**config.mk**
```make
export PLATFORM = asap7
export DESIGN_NAME = control_unit
export DESIGN_NICKNAME = d
export VERILOG_FILES = /design/src/rtl/control_unit_pkg.sv /design/src/rtl/control_unit_seq.sv /design/src/rtl/control_unit.sv
export SDC_FILE = /design/constraint.sdc
export NUM_CORES = 1
export LEC_CHECK = 0
export BUFFER_PORTS_ARGS = -buffer_cell BUFx4_ASAP7_75t_R
export CAP_MARGIN = 40
export CORE_MARGIN = 0.75
export CORE_UTILIZATION = 41
export CORNER = WC
export DETAILED_ROUTE_END_ITERATION = 7
export GPL_TIMING_DRIVEN = 0
export PLACE_DENSITY = 0.81
export SYNTH_ARGS = -nofsm -noshare
export SYNTH_HDL_FRONTEND = slang
export SYNTH_SLANG_ARGS = --single-unit
```
**constraint.sdc**
```tcl
# times in ps, capacitances in fF
create_clock -name CLK -period 425 [get_ports CLK]
set_clock_uncertainty 20 [all_clocks]
set_input_delay 0 -clock CLK [delete_from_list [all_inputs] [get_ports CLK]]
set_output_delay 0 -clock CLK [all_outputs]
set_load 3 [all_outputs]
```
**src/rtl/control_unit_pkg.sv**
```systemverilog
// control_unit_pkg: opcodes, state/FunSel/mux/ALU codes and idle pattern; CTRL_STACK_EN enables PUSH/POP
package control_unit_pkg;
  typedef enum logic [2:0] {S_RESET, S_T0, S_T1, S_T2, S_T3, S_HALT} state_t;
  localparam logic [3:0] OP_LD = 4'h0, OP_ST = 4'h1, OP_LDI = 4'h2, OP_ADD = 4'h3;
  localparam logic [3:0] OP_SUB = 4'h4, OP_AND = 4'h5, OP_INC = 4'h6, OP_DEC = 4'h7;
  localparam logic [3:0] OP_BRA = 4'h8, OP_BEQ = 4'h9, OP_PUSH = 4'hA, OP_POP = 4'hB, OP_HLT = 4'hF;
  localparam logic [1:0] FS_DEC = 2'b00, FS_INC = 2'b01, FS_LOAD = 2'b10, FS_CLR = 2'b11;
  localparam logic [1:0] MUXA_IMM = 2'b00, MUXA_MEM = 2'b01, MUXA_ALU = 2'b11, MUXB_IMM = 2'b01;
  localparam logic [1:0] DSEL_PC = 2'b00, DSEL_AR = 2'b10, DSEL_SP = 2'b11;
  localparam logic [3:0] ALU_PASSA = 4'b0000, ALU_ADD = 4'b0100, ALU_SUB = 4'b0110, ALU_AND = 4'b0111;
  localparam logic [3:0] RF_NONE = 4'b1111;
  localparam logic [2:0] ARF_NONE = 3'b111, ARF_PC = 3'b110, ARF_AR = 3'b101, ARF_SP = 3'b011;
  // Active-low one-hot register enable for Rn.
  function automatic logic [3:0] rf_sel(input logic [1:0] rn);
    return ~(4'b0001 << rn);
  endfunction
  function automatic logic [3:0] alu_code(input logic [3:0] op);
    return op == OP_ADD ? ALU_ADD : op == OP_SUB ? ALU_SUB : ALU_AND;
  endfunction
  // Opcodes that need T3 before returning to fetch.
  function automatic logic is_long(input logic [3:0] op);
    logic l;
    l = op inside {OP_LD, OP_ST, OP_ADD, OP_SUB, OP_AND};
`ifdef CTRL_STACK_EN
    l = l || op inside {OP_PUSH, OP_POP};
`endif
    return l;
  endfunction
endpackage

```
**src/rtl/control_unit_seq.sv**
```systemverilog
// ctrl_seq: T-state register with sync reset, HALT latch and next-state logic; CTRL_STACK_EN lengthens PUSH/POP
module ctrl_seq
  import control_unit_pkg::*;
(
  input  logic       i_clk,
  input  logic       i_rst,
  input  logic [3:0] i_opcode,
  output state_t     o_state
);
  state_t r_state, w_next;
  // State register; reset wins over everything, HALT only exits through it.
  always_ff @(posedge i_clk)
    r_state <= i_rst ? S_RESET : w_next;
  // Fetch twice, execute one or two T-states, then back to T0 without a gap.
  always_comb
    w_next = r_state == S_RESET ? S_T0 :
             r_state == S_T0    ? S_T1 :
             r_state == S_T1    ? S_T2 :
             r_state == S_T2    ? (i_opcode == OP_HLT ? S_HALT : is_long(i_opcode) ? S_T3 : S_T0) :
             r_state == S_T3    ? S_T0 : S_HALT;
  assign o_state = r_state;
endmodule

```
**src/rtl/control_unit.sv**
```systemverilog
// control_unit: hardwired fetch/decode/execute controller for ALUSystem; CTRL_STACK_EN enables PUSH/POP
module control_unit
  import control_unit_pkg::*;
#(
  parameter logic [7:0] MEM_INIT_PC = 8'h00
) (
  input  logic        CLK,
  input  logic        Reset,
  input  logic [15:0] IROut,
  input  logic [3:0]  ALU_Flag,
  output logic [1:0]  RF_OutASel,
  output logic [1:0]  RF_OutBSel,
  output logic [1:0]  RF_FunSel,
  output logic [3:0]  RF_RegSel,
  output logic [3:0]  ALU_FunSel,
  output logic [1:0]  ARF_OutCSel,
  output logic [1:0]  ARF_OutDSel,
  output logic [1:0]  ARF_FunSel,
  output logic [2:0]  ARF_RegSel,
  output logic        IR_LH,
  output logic        IR_Enable,
  output logic [1:0]  IR_Funsel,
  output logic        Mem_WR,
  output logic        Mem_CS,
  output logic [1:0]  MuxASel,
  output logic [1:0]  MuxBSel,
  output logic        MuxCSel,
  output logic        Halt
);
  state_t w_state;
  logic [3:0] w_op;
  logic [1:0] w_rn, w_rs;
  logic w_unused;
  assign w_op = IROut[15:12];
  assign w_rn = IROut[11:10];
  assign w_rs = IROut[1:0];
  assign w_unused = &{1'b0, IROut[9:2], ALU_Flag[3:1]};
  ctrl_seq u_seq (.i_clk(CLK), .i_rst(Reset), .i_opcode(w_op), .o_state(w_state));
  // Output decode: idle pattern first, then per-state/opcode overrides.
  always_comb begin
    RF_OutASel = 2'b00;
    RF_OutBSel = 2'b00;
    RF_FunSel = FS_LOAD;
    RF_RegSel = RF_NONE;
    ALU_FunSel = ALU_PASSA;
    ARF_OutCSel = 2'b00;
    ARF_OutDSel = DSEL_PC;
    ARF_FunSel = FS_LOAD;
    ARF_RegSel = ARF_NONE;
    IR_LH = 1'b0;
    IR_Enable = 1'b0;
    IR_Funsel = FS_LOAD;
    Mem_WR = 1'b0;
    Mem_CS = 1'b1;
    MuxASel = 2'b00;
    MuxBSel = 2'b00;
    MuxCSel = 1'b0;
    Halt = 1'b0;
    case (w_state)
      S_RESET: begin
        RF_RegSel = 4'b0000;
        RF_FunSel = FS_CLR;
        ARF_RegSel = 3'b000;
        ARF_FunSel = MEM_INIT_PC == 8'h00 ? FS_CLR : FS_LOAD;
        MuxBSel = MEM_INIT_PC == 8'h00 ? 2'b00 : MUXB_IMM;
      end
      S_T0, S_T1: begin
        Mem_CS = 1'b0;
        IR_Enable = 1'b1;
        IR_LH = w_state == S_T1;
        ARF_RegSel = ARF_PC;
        ARF_FunSel = FS_INC;
      end
      S_T2:
        case (w_op)
          OP_LD, OP_ST: begin
            MuxBSel = MUXB_IMM;
            ARF_RegSel = ARF_AR;
          end
          OP_LDI: RF_RegSel = rf_sel(w_rn);
          OP_ADD, OP_SUB, OP_AND: begin
            RF_OutASel = w_rn;
            RF_OutBSel = w_rs;
            MuxCSel = 1'b1;
            ALU_FunSel = alu_code(w_op);
          end
          OP_INC, OP_DEC: begin
            RF_RegSel = rf_sel(w_rn);
            RF_FunSel = w_op == OP_INC ? FS_INC : FS_DEC;
          end
          OP_BRA, OP_BEQ:
            if (w_op == OP_BRA || ALU_Flag[0]) begin
              MuxBSel = MUXB_IMM;
              ARF_RegSel = ARF_PC;
            end
`ifdef CTRL_STACK_EN
          OP_PUSH: begin
            RF_OutASel = w_rn;
            MuxCSel = 1'b1;
            ARF_OutDSel = DSEL_SP;
            Mem_CS = 1'b0;
            Mem_WR = 1'b1;
          end
          OP_POP: begin
            ARF_RegSel = ARF_SP;
            ARF_FunSel = FS_INC;
          end
`endif
          default: ;
        endcase
      S_T3:
        case (w_op)
          OP_LD: begin
            ARF_OutDSel = DSEL_AR;
            Mem_CS = 1'b0;
            MuxASel = MUXA_MEM;
            RF_RegSel = rf_sel(w_rn);
          end
          OP_ST: begin
            RF_OutASel = w_rn;
            MuxCSel = 1'b1;
            ARF_OutDSel = DSEL_AR;
            Mem_CS = 1'b0;
            Mem_WR = 1'b1;
          end
          OP_ADD, OP_SUB, OP_AND: begin
            RF_OutASel = w_rn;
            RF_OutBSel = w_rs;
            MuxCSel = 1'b1;
            ALU_FunSel = alu_code(w_op);
            MuxASel = MUXA_ALU;
            RF_RegSel = rf_sel(w_rn);
          end
`ifdef CTRL_STACK_EN
          OP_PUSH: begin
            ARF_RegSel = ARF_SP;
            ARF_FunSel = FS_DEC;
          end
          OP_POP: begin
            ARF_OutDSel = DSEL_SP;
            Mem_CS = 1'b0;
            MuxASel = MUXA_MEM;
            RF_RegSel = rf_sel(w_rn);
          end
`endif
          default: ;
        endcase
      S_HALT: Halt = 1'b1;
      default: ;
    endcase
  end
endmodule

```
* Word level (Yosys, flattened, before mapping) *
Cells that the tools add are included.

word-level totals
  logic and storage cells = 78
  register bits after elaboration = 3

cells by class
  reduce and logical (&&, ||, !) cells = 15
  bitwise logic cells = 1
  shifts and indexed selects = 1
  multiplexer cells = 43
  equal/unequal tests = 15

operators with widths
  cell                 number
  $mux 2               11
  $pmux 2 s2           5
  $mux 3               6
  $eq 4x3->1 const B   4
  $mux 1               14
  $eq 4x4->1 const B   3
  $pmux 4 s3           1
  $reduce_or 2->1      6
  $reduce_or 4->1      3
  $pmux 3 s3           1
  $eq 4x2->1 const B   2
  $mux 4               2
  $eq 3x2->1 const B   2
  $eq 3x3->1 const B   2
  $pmux 1 s2           3
  $reduce_or 3->1      2
  $reduce_bool 5->1    1
  $eq 4x1->1 const B   1
  $logic_not 4->1      1
  $not 4->4            1
  $shl 1x2->4 const A  1
  $eq 3x1->1 const B   1
  $logic_not 3->1      1
  $logic_or 1x1->1     1

* Longest topological paths before layout *
Gate-level depths: netlist (run 1).

  word-level depth = 8
  mapped depth = 7
  gate-level depth less buffers = 4

* Modules after synthesis *
A second synthesis (run 1) with hierarchy kept.

unflattened totals
  cell total of the unflattened synthesis = 94
  area total of the unflattened synthesis = 9.710 um^2

modules (own cells, without submodules)
  module        area each (um^2)  cells an instance  seq. area each (um^2)  instances
  control_unit  7.261             75                 0.000                  1
  ctrl_seq      2.449             19                 0.875                  1

* Worst setup path before layout (run 1) *
Ideal clock, no wire load.

  path type = register -> output
  from = register u_seq.r_state[0], in the netlist u_seq.o_state[0]
  to = output RF_OutASel[0]
  arrival time = 336.1 ps
  setup slack = 68.9 ps
  buffers on the path = 1
  required time = 405.0 ps
  stages on the path, launching flop included = 6
  cells stage by stage = DFFHQNx1 > NAND2x1 > OR2x2 > BUFx2 > AOI22x1 > OA21x2

between the ends
  word-level cells in the longest chain between the ends = 2
  elaborated cells between the ends (all ways) = 3

ends and longest elaborated chain
  what                                      line                    text
  start, declared                           control_unit_seq.sv:10  state_t r_state, w_next;
  start signal, assigned                    control_unit_seq.sv:13  r_state <= i_rst ? S_RESET : w_next;
  $eq 3x3->1 or $eq 3x2->1 (tied branches)  control_unit.sv:59      case (w_state)
  $pmux 2 s2 *                              control_unit.sv:59
  end, declared                             control_unit.sv:11      output logic [1:0] RF_OutASel,

Mark *: on every way between the ends. The rest lies on a longest branch, timed or not.

* Worst setup path after layout (run 1) *
  from = register u_seq.r_state[2], in the netlist u_seq.o_state[2]
  to = output RF_RegSel[3]

between the ends
  word-level cells in the longest chain between the ends = 2
  elaborated cells between the ends (all ways) = 4

ends and longest elaborated chain
  what                                line                text
  $eq 3x3->1 (tied with other cells)  control_unit.sv:59
  $pmux 4 s3 *                        control_unit.sv:59
  end, declared                       control_unit.sv:14  output logic [3:0] RF_RegSel,

Marks and branches as above.

==> flow_metrics.env, run 1 <==
export IMPL_status="completed"
export IMPL_gp_congestion=0.472
export IMPL_setup_tns_final_ps=0
export IMPL_reg2reg_from="u_seq.o_state[2]"
export IMPL_synth_fa_ha_area_share_pct=0
export IMPL_first_iter_violations=12
export IMPL_fin_cells=180
export IMPL_crit_end="RF_RegSel[3]"
export IMPL_antenna_cells=0
export IMPL_cts_tree="built"
export IMPL_start_util_pct=42.6
export IMPL_synth_xor_area_share_pct=1.73
export IMPL_synth_comb_area_leader="simple AND/OR/NAND/NOR gates"
export IMPL_postRouteWirelength_um=227
export IMPL_yosys_warnings=1
export IMPL_rr_worst_depth=7
export IMPL_post_place_cells=166
export IMPL_post_dp_cell_area_um2=14.1
export IMPL_slew_headroom_pct=75.7
export IMPL_wire_per_inst_um=1.26
export IMPL_cp_max_fo=4
export IMPL_synth_compound_area_share_pct=28.6
export IMPL_path_cells="BUFx6f > INVx5 > OR3x1 > OR4x1 > AO22x2 > BUFx6f"
export IMPL_portBuffers=35
export IMPL_end_kind="primary output"
export IMPL_yosys_register_bits=3
export IMPL_yosysTopAreaCellShare_pct=9.42
export IMPL_cap_violations=0
export IMPL_ys_async_sr_fraction_pct=0
export IMPL_rsz0062_at_grt="yes"
export IMPL_slowest_delay_ps=79
export IMPL_syn2layout_area_growth_pct=64.4
export IMPL_drv_slew=0
export IMPL_yosys_most_used_dff="DFFHQNx1"
export IMPL_post_route_period_util_pct=97.2
export IMPL_die_w_um=6.26
export IMPL_drc=0
export IMPL_critPathLaunchType="flip-flop"
export IMPL_r2r_slack_ps=69
export IMPL_slowest_stage="DFFHQNx1"
export IMPL_cts_buffers=3
export IMPL_critPathBufInv=3
export IMPL_hp_class="in -> reg"
export IMPL_synth_cell_types=28
export IMPL_clock_latency_ps=52
export IMPL_clock_path_buffers=2
export IMPL_cp_top_family="simple AND/OR/NAND/NOR gates"
export IMPL_dr_pass1_iters=2
export IMPL_irDropWorstVdd_v=0.00211
export IMPL_synthCells=92
export IMPL_grt_use_total_pct=7.97
export IMPL_cellPowerDensity_nw_per_um2=5600
export IMPL_cts_root_buf="BUFx2"
export IMPL_die_h_um=6.26
export IMPL_hold_viol=0
export IMPL_syn_area_um2=9.29
export IMPL_vias_per_cell=5.44
export IMPL_cp_data_arrival_time_ps=393
export IMPL_ys_seq_area_share_pct=9.42
export IMPL_crit_top_cell="BUFx6f"
export IMPL_synth_simple_area_share_pct=36.7
export IMPL_critPathKind="reg -> out"
export IMPL_ant_nets=0
export IMPL_io_pins=57
export IMPL_grt_pass1_vias=919
export IMPL_yosys_area_top_type="BUFx2"
export IMPL_cp_depth=6
export IMPL_p_leak_nw=243
export IMPL_final_layout_size_suffix_gt1_share_pct=61.0
export IMPL_wl_m4_um=32
export IMPL_die_area_um2=39.2
export IMPL_dp_final_hpwl_um=180
export IMPL_grt_max_degree=10
export IMPL_grt_ovfl_total=0
export IMPL_clk_pin_slew_ps=14
export IMPL_numClockSinks=3
export IMPL_period_minus_slack_ps=413
export IMPL_htreeDepth=1
export IMPL_finalSetupViolCount=0
export IMPL_via_count=980
export IMPL_fin_area_um2=15.3
export IMPL_yosys_top_cells_area="BUFx2, DFFHQNx1, NAND2x1"
export IMPL_cp_required_ps=405
export IMPL_wl_m3_um=105
export IMPL_largest_reg_flops=3
export IMPL_wirelength_m2_um=74
export IMPL_worstMarginPinSlew_ps=77.7
export IMPL_startpoint="u_seq.o_state[2]"
export IMPL_r2r_end="u_seq.o_state[2]"
export IMPL_grt_pass1_wl_um=367
export IMPL_fmax_ghz=2.42
export IMPL_synth_area_per_cell_um2=0.101
export IMPL_finalNetCount=169
export IMPL_rows=17
export IMPL_core_area_um2=21.8
per-stage QoR:
step,total power [mW],util (%),setup WS (ps),hold slack (ps)
2_1_floorplan,0.0485,-,68.9,-7.19
3_3_place_gp,0.0693,64.5,37.2,28.8
3_5_place_dp,0.0696,64.5,34.1,31.1
4_1_cts,0.0848,69.5,0.653,21.9
5_1_grt,0.0890,70.0,-1.18,24.6
6_report,0.0855,70.0,12.1,22.5
cell usage in the layout, fill, tap and decap left out, types with 4 or more instances in the layout:
master	n
OA21x2	4
BUFx6f	5
OR4x1	4
INVx1	9
NOR2x1	5
AND3x1	5
BUFx4	31
OR2x2	5
BUFx2	24
TIELOx1	6
NAND2x1	7
AO22x2	4
cell families (layout without fill, tap and decap cells):
| kind of cell | count (synthesis) | after routing |
|---|---|---|
| AND/OR/NAND/NOR | 37 | 37 |
| buffers and inverters | 28 | 77 |
| flip-flops | 3 | 3 |
| XOR/XNOR | 1 | 1 |
| other | 2 | 7 |
| AO/OA/AOI/OAI | 21 | 21 |
Yosys cell counts (2+ instances only):
library cell and instances:
OAI21x1 3, NAND2x1 8, AO22x2 4, BUFx2 12
AND2x2 3, OR3x1 3, OA21x2 4, BUFx6f 4
NOR2x1 5, AND3x1 5, DFFHQNx1 3, INVx1 9
OR2x2 5, OR4x1 4, AO21x1 2, AOI21x1 3
OA211x2 2, AND4x1 3
final cells by class:
cell class              count  area [um^2]
well taps                  34        0.991
inverters                  11        0.554
fillers                   135         6.55
repair buffers             47         4.64
multi-input cells          59         6.28
plain buffers              15         1.33
flip-flops and latches      3        0.875
tie cells                   7        0.306
clock buffers               4        0.292
worst min-delay path, stage by stage:
cell and delay (ps):
BUFx2 19, BUFx4 30, BUFx2 27, INVx1 13, AND3x1 23
report_power, final:
| part | switching, mW | total [mW] | internal (mW) |
|---|---|---|---|
| registers | 0.00103 | 0.00959 | 0.00855 |
| clock network | 0.00378 | 0.0111 | 0.00730 |
| logic | 0.0302 | 0.0648 | 0.0344 |
per-layer routing:
| metal | global-route usage [%] | part of all wire, % | vias to the layer above |
|---|---|---|---|
| M3 | 15.5 | 46 | 69 |
| M6 | 0 | 0 | 0 |
| M4 | 4.33 | 14 | 25 |
| M2 | 14.9 | 33 | 487 |
| M1 | - | - | 399 |
| M7 | 0 | 0 | - |
| M5 | 4.48 | 6.6 | 0 |
worst min path at each step:
stage	startpoint	end	slack [ps]	depth (start not counted)
after global routing	Reset	u_seq.o_state[2]	25	5
after global placement	Reset	u_seq.o_state[1]	29	3
final	Reset	u_seq.o_state[1]	23	5
after floorplan	Reset	u_seq.o_state[1]	-7	2
after CTS	Reset	u_seq.o_state[1]	22	5
after detailed placement	Reset	u_seq.o_state[1]	31	3
what timing repair did:
item | CTS | global route
setup buffers | 7 | 3
pin swaps | 7 | 4
hold buffers | 2 | 0
gates resized for setup | 5 | 1
hold endpoints to repair | 2 | 0
setup endpoints to repair | 11 | 9
Note: power is estimated with default switching activity, not from simulation.
==> run 2, diff against run 1 <==
Settings changed: REMOVE_ABC_BUFFERS set to 1.
==> flow_metrics.env, run 2 (same netlist as run 1, synthesis figures left out) <==
export IMPL_post_route_period_util_pct=97.4
export IMPL_ant_nets=0
export IMPL_grt_pass1_wl_um=375
export IMPL_period_minus_slack_ps=414
export IMPL_drv_slew=0
export IMPL_drc=0
export IMPL_wirelength_m2_um=79
export IMPL_cp_max_fo=6
export IMPL_critPathKind="reg -> out"
export IMPL_grt_use_total_pct=7.95
export IMPL_hp_start="Reset"
export IMPL_gp_congestion=0.504
export IMPL_hold_ws_ps=23.8
export IMPL_die_h_um=6.26
export IMPL_utilization_pct=65.0
export IMPL_status="completed"
export IMPL_startpoint="u_seq.o_state[2]"
export IMPL_grt_max_degree=10
export IMPL_cts_buffers=3
export IMPL_finalNetCount=157
export IMPL_clock_path_buffers=2
export IMPL_die_area_um2=39.2
export IMPL_vias_per_cell=5.73
export IMPL_postRouteWirelength_um=243
export IMPL_io_pins=57
export IMPL_wire_per_inst_um=1.45
export IMPL_portBuffers=38
export IMPL_highest_layer="M5"
export IMPL_p_leak_nw=213
export IMPL_clock_latency_ps=51
export IMPL_cellPowerDensity_nw_per_um2=5800
export IMPL_fmax_ghz=2.42
export IMPL_via_count=962
export IMPL_setup_tns_final_ps=0
export IMPL_final_layout_size_suffix_gt1_share_pct=58.2
export IMPL_grt_ovfl_total=0
export IMPL_clk_pin_slew_ps=16
export IMPL_mostFrequentLayoutCell="BUFx4"
export IMPL_reg2reg_from="u_seq.o_state[2]"
export IMPL_irDropWorstVdd_v=0.00171
export IMPL_start_util_pct=42.6
export IMPL_layout_common_cells="BUFx4, BUFx2, INVx1"
export IMPL_hp_class="in -> reg"
export IMPL_cap_violations=0
export IMPL_dr_pass1_iters=1
export IMPL_syn2layout_area_growth_pct=52.6
export IMPL_htreeDepth=1
export IMPL_grt_pass1_vias=889
export IMPL_cp_data_arrival_time_ps=394
export IMPL_dp_final_hpwl_um=180
export IMPL_numClockSinks=3
export IMPL_wl_m3_um=120
export IMPL_core_area_um2=21.8
export IMPL_antenna_cells=0
export IMPL_largest_reg_flops=3
export IMPL_rows=17
export IMPL_worstMarginPinSlew_ps=75.3
export IMPL_first_iter_violations=0
export IMPL_slew_headroom_pct=76.5
export IMPL_end_kind="primary output"
export IMPL_hold_viol=0
export IMPL_rsz0062_at_grt="yes"
export IMPL_finalSetupViolCount=0
export IMPL_die_w_um=6.26
export IMPL_wl_m4_um=35
export IMPL_cts_tree="built"
export IMPL_cts_root_buf="BUFx2"
export IMPL_critPathLaunchType="flip-flop"
export IMPL_cp_required_ps=405
==> run 2: final timing paths <==
check | endpoint | slack (ps) | cells past startpoint
worst min register to register | u_seq.o_state[1] | 129 | 2
worst max-delay path | RF_RegSel[2] | 11 | 5
worst max register to register | u_seq.o_state[0] | 95 | 5
worst min-delay path | u_seq.o_state[1] | 24 | 5
==> run 2: through the flow <==
stage	power [mW]	worst slack [ps]	area, um^2	instances
4_1_cts	0.0800	2.53	13.9	164
2_1_floorplan	0.0434	48.7	7.96	80
3_5_place_dp	0.0662	-11.9	12.8	152
5_1_grt	0.0854	-2.42	14.2	168
3_3_place_gp	0.0655	-6.98	12.8	152
6_report	0.0821	11.1	14.2	168
==> run 2: what timing repair did <==
action                                 4_1_cts  5_1_grt
gates resized for setup                      3        2
pin swaps                                    1        1
hold buffers                                 2        0
setup buffers                                6        4
setup endpoints to repair                   14       10
cloned                                       0        0
endpoints found under the hold margin        2        0
==> run 2: where the power goes <==
group          internal (mW)  switching (mW)  leakage [nW]  total [mW]
clock network        0.00730         0.00370          3.77      0.0110
logic                 0.0312          0.0296           201      0.0610
registers            0.00863         0.00151          8.89      0.0101
==> run 2: cell type report <==
cell class | instances | area (um^2)
Tie cell | 7 | 0.306
Inverter | 11 | 0.554
Clock buffer | 4 | 0.292
Timing Repair Buffer | 50 | 4.81
Tap cell | 34 | 0.991
Fill cell | 140 | 7.64
Sequential cell | 3 | 0.889
Multi-Input combinational cell | 59 | 6.33
==> run 2: layer usage <==
layer | track usage, % | vias to the layer above
M7 | 0 | -
M6 | 0 | 0
M4 | 3.86 | 16
M1 | - | 375
M3 | 17.4 | 67
M2 | 14.3 | 504
M5 | 2.91 | 0
==> run 2: worst max-delay path: stages, from the launching register on <==
cell and delay, ps:
DFFHQNx2 95, INVx5 18, OR3x2 65, OR4x1 75, AO22x2 46, BUFx4 43
==> run 3, diff against run 2 <==
Settings changed: CORE_UTILIZATION 41 to 42, SYNTH_HIERARCHICAL set to 1, SYNTH_MINIMUM_KEEP_SIZE set to 0.
==> flow_metrics.env, run 3 <==
export IMPL_grt_ovfl_total=0
export IMPL_worstMarginPinSlew_ps=67.7
export IMPL_finalNetCount=160
export IMPL_synth_comb_area_leader="simple AND/OR/NAND/NOR gates"
export IMPL_synth_compound_area_share_pct=18.9
export IMPL_postRouteWirelength_um=204
export IMPL_die_area_um2=39.8
export IMPL_dp_final_hpwl_um=168
export IMPL_vias_per_cell=5.17
export IMPL_via_count=884
export IMPL_cap_violations=0
export IMPL_fmax_ghz=2.43
export IMPL_core_area_um2=21.8
export IMPL_gp_congestion=0.472
export IMPL_wirelength_m2_um=81
export IMPL_rows=17
export IMPL_antenna_cells=0
export IMPL_synth_cell_types=32
export IMPL_cellPowerDensity_nw_per_um2=4560
export IMPL_cp_data_arrival_time_ps=392
export IMPL_slowest_stage="DFFHQNx1"
export IMPL_fin_cells=171
export IMPL_post_route_period_util_pct=96.9
export IMPL_die_w_um=6.31
export IMPL_synthCells=94
export IMPL_grt_pass1_wl_um=338
export IMPL_hold_viol=0
export IMPL_utilization_pct=65.8
export IMPL_yosys_register_bits=3
export IMPL_cts_tree="built"
export IMPL_die_h_um=6.31
export IMPL_htreeDepth=1
export IMPL_cp_max_fo=5
export IMPL_slowest_delay_ps=92
export IMPL_clock_latency_ps=49
export IMPL_wl_m3_um=98
export IMPL_post_dp_cell_area_um2=13.1
export IMPL_hp_class="in -> reg"
export IMPL_period_minus_slack_ps=412
export IMPL_wire_per_inst_um=1.19
export IMPL_synth_area_per_cell_um2=0.103
export IMPL_yosys_top_cells_area="AND2x2, DFFHQNx1, BUFx2"
export IMPL_path_cells="INVx4 > NAND2x2 > NOR2x2 > OA22x2 > OR2x2 > AND2x4 > BUFx4"
export IMPL_syn2layout_area_growth_pct=47.8
export IMPL_cts_buffers=3
export IMPL_dr_pass1_iters=2
export IMPL_yosys_area_top_type="AND2x2"
export IMPL_yosys_warnings=33
export IMPL_yosysMostFrequentCell="INVx1"
export IMPL_synth_fa_ha_area_share_pct=1.35
export IMPL_finalSetupViolCount=0
export IMPL_yosys_most_used_dff="DFFHQNx1"
export IMPL_mostFrequentLayoutCell="BUFx4"
export IMPL_critPathKind="reg -> out"
export IMPL_layout_common_cells="BUFx4, BUFx2, INVx1"
export IMPL_status="completed"
export IMPL_irDropWorstVdd_v=0.00220
export IMPL_critPathBufInv=2
export IMPL_cp_top_family="simple AND/OR/NAND/NOR gates"
export IMPL_portBuffers=38
export IMPL_cts_root_buf="BUFx2"
export IMPL_yosys_top_cells_count="INVx1, AND2x2, BUFx2"
export IMPL_cp_required_ps=405
export IMPL_fin_area_um2=14.3
export IMPL_post_place_cells=155
export IMPL_critPathLaunchType="flip-flop"
export IMPL_grt_use_total_pct=6.23
export IMPL_clk_pin_slew_ps=14
export IMPL_ant_nets=0
export IMPL_first_iter_violations=3
export IMPL_clock_path_buffers=2
export IMPL_syn_area_um2=9.71
export IMPL_p_leak_nw=229
export IMPL_wl_m4_um=14
export IMPL_final_layout_size_suffix_gt1_share_pct=64.2
export IMPL_synth_simple_area_share_pct=39.3
export IMPL_slew_headroom_pct=78.8
export IMPL_drv_slew=0
export IMPL_grt_pass1_vias=846
export IMPL_end_kind="primary output"
export IMPL_yosysTopAreaCellShare_pct=9.01
export IMPL_ys_async_sr_fraction_pct=0
export IMPL_grt_max_degree=12
export IMPL_start_util_pct=44.5
export IMPL_numClockSinks=3
export IMPL_largest_reg_flops=3
export IMPL_setup_tns_final_ps=0
export IMPL_ys_seq_area_share_pct=9.01
export IMPL_synth_xor_area_share_pct=4.95
export IMPL_io_pins=57
export IMPL_drc=0
[run 3: report_power, final]
part           total, mW  internal [mW]  leakage, nW  switching (mW)
registers        0.00868        0.00782         8.38        0.000855
clock network     0.0106        0.00729         3.77         0.00328
logic             0.0461         0.0239          217          0.0220
total             0.0654         0.0390          229          0.0262
[run 3: cell families (layout without fill, tap and decap cells)]
logic type / Yosys count / in the layout
AO/OA/AOI/OAI: 15 / 15
XOR/XNOR: 3 / 3
other: 2 / 7
flip-flops: 3 / 3
adder cells (fa/ha/maj): 1 / 1
AND/OR/NAND/NOR: 39 / 39
buffers and inverters: 31 / 69
[run 3: routing by layer]
layer,track usage (%),share of wire (%),vias up
M1,-,-,370
M3,12.5,48,58
M4,1.46,6.9,20
M6,0,0,0
M2,13.2,40,436
M5,3.12,4.9,0
M7,0,0,-
[run 3: layout make-up]
cell class,instances,area (um^2)
Fill cell,144,7.46
Multi-Input combinational cell,58,6.33
Timing Repair Buffer,50,4.78
Tap cell,34,0.991
Sequential cell,3,0.875
Inverter,15,0.773
Tie cell,7,0.306
Clock buffer,4,0.292
[run 3: worst paths after layout]
path               startpoint          endpoint  slack (ps)  cells past startpoint
max          u_seq/o_state[1]     RF_OutASel[1]          13                      7
min                 IROut[15]  u_seq/o_state[2]          17                      3
max reg2reg  u_seq/o_state[0]  u_seq/o_state[1]         133                      4
min reg2reg  u_seq/o_state[2]  u_seq/o_state[1]          79                      1
[run 3: metrics by stage]
step	worst slack, ps	hold slack (ps)	power (mW)
final	13.2	17.0	0.0654
after global routing	-0.702	16.0	0.0685
after CTS	1.76	16.8	0.0644
after detailed placement	38.9	6.64	0.0516
after global placement	41.8	5.93	0.0511
after floorplan	47.2	-28.7	0.0353
[run 3: worst register-to-register path: cells and delay by family (launching register included)]
| family | cells | stage delay (ps) |
|---|---|---|
| and+or+nand+nor | 1 | 36 |
| DFF | 1 | 94 |
| xor gates and xnor gates | 1 | 49 |
| buffers and inverters | 2 | 73 |
[run 3: what timing repair did]
| item | CTS | global route |
|---|---|---|
| pin swaps | 0 | 1 |
| hold endpoints to repair | 2 | 0 |
| hold buffers | 4 | 0 |
| endpoints found under the setup margin | 6 | 6 |
| gates resized for setup | 0 | 4 |
| setup buffers | 5 | 3 |
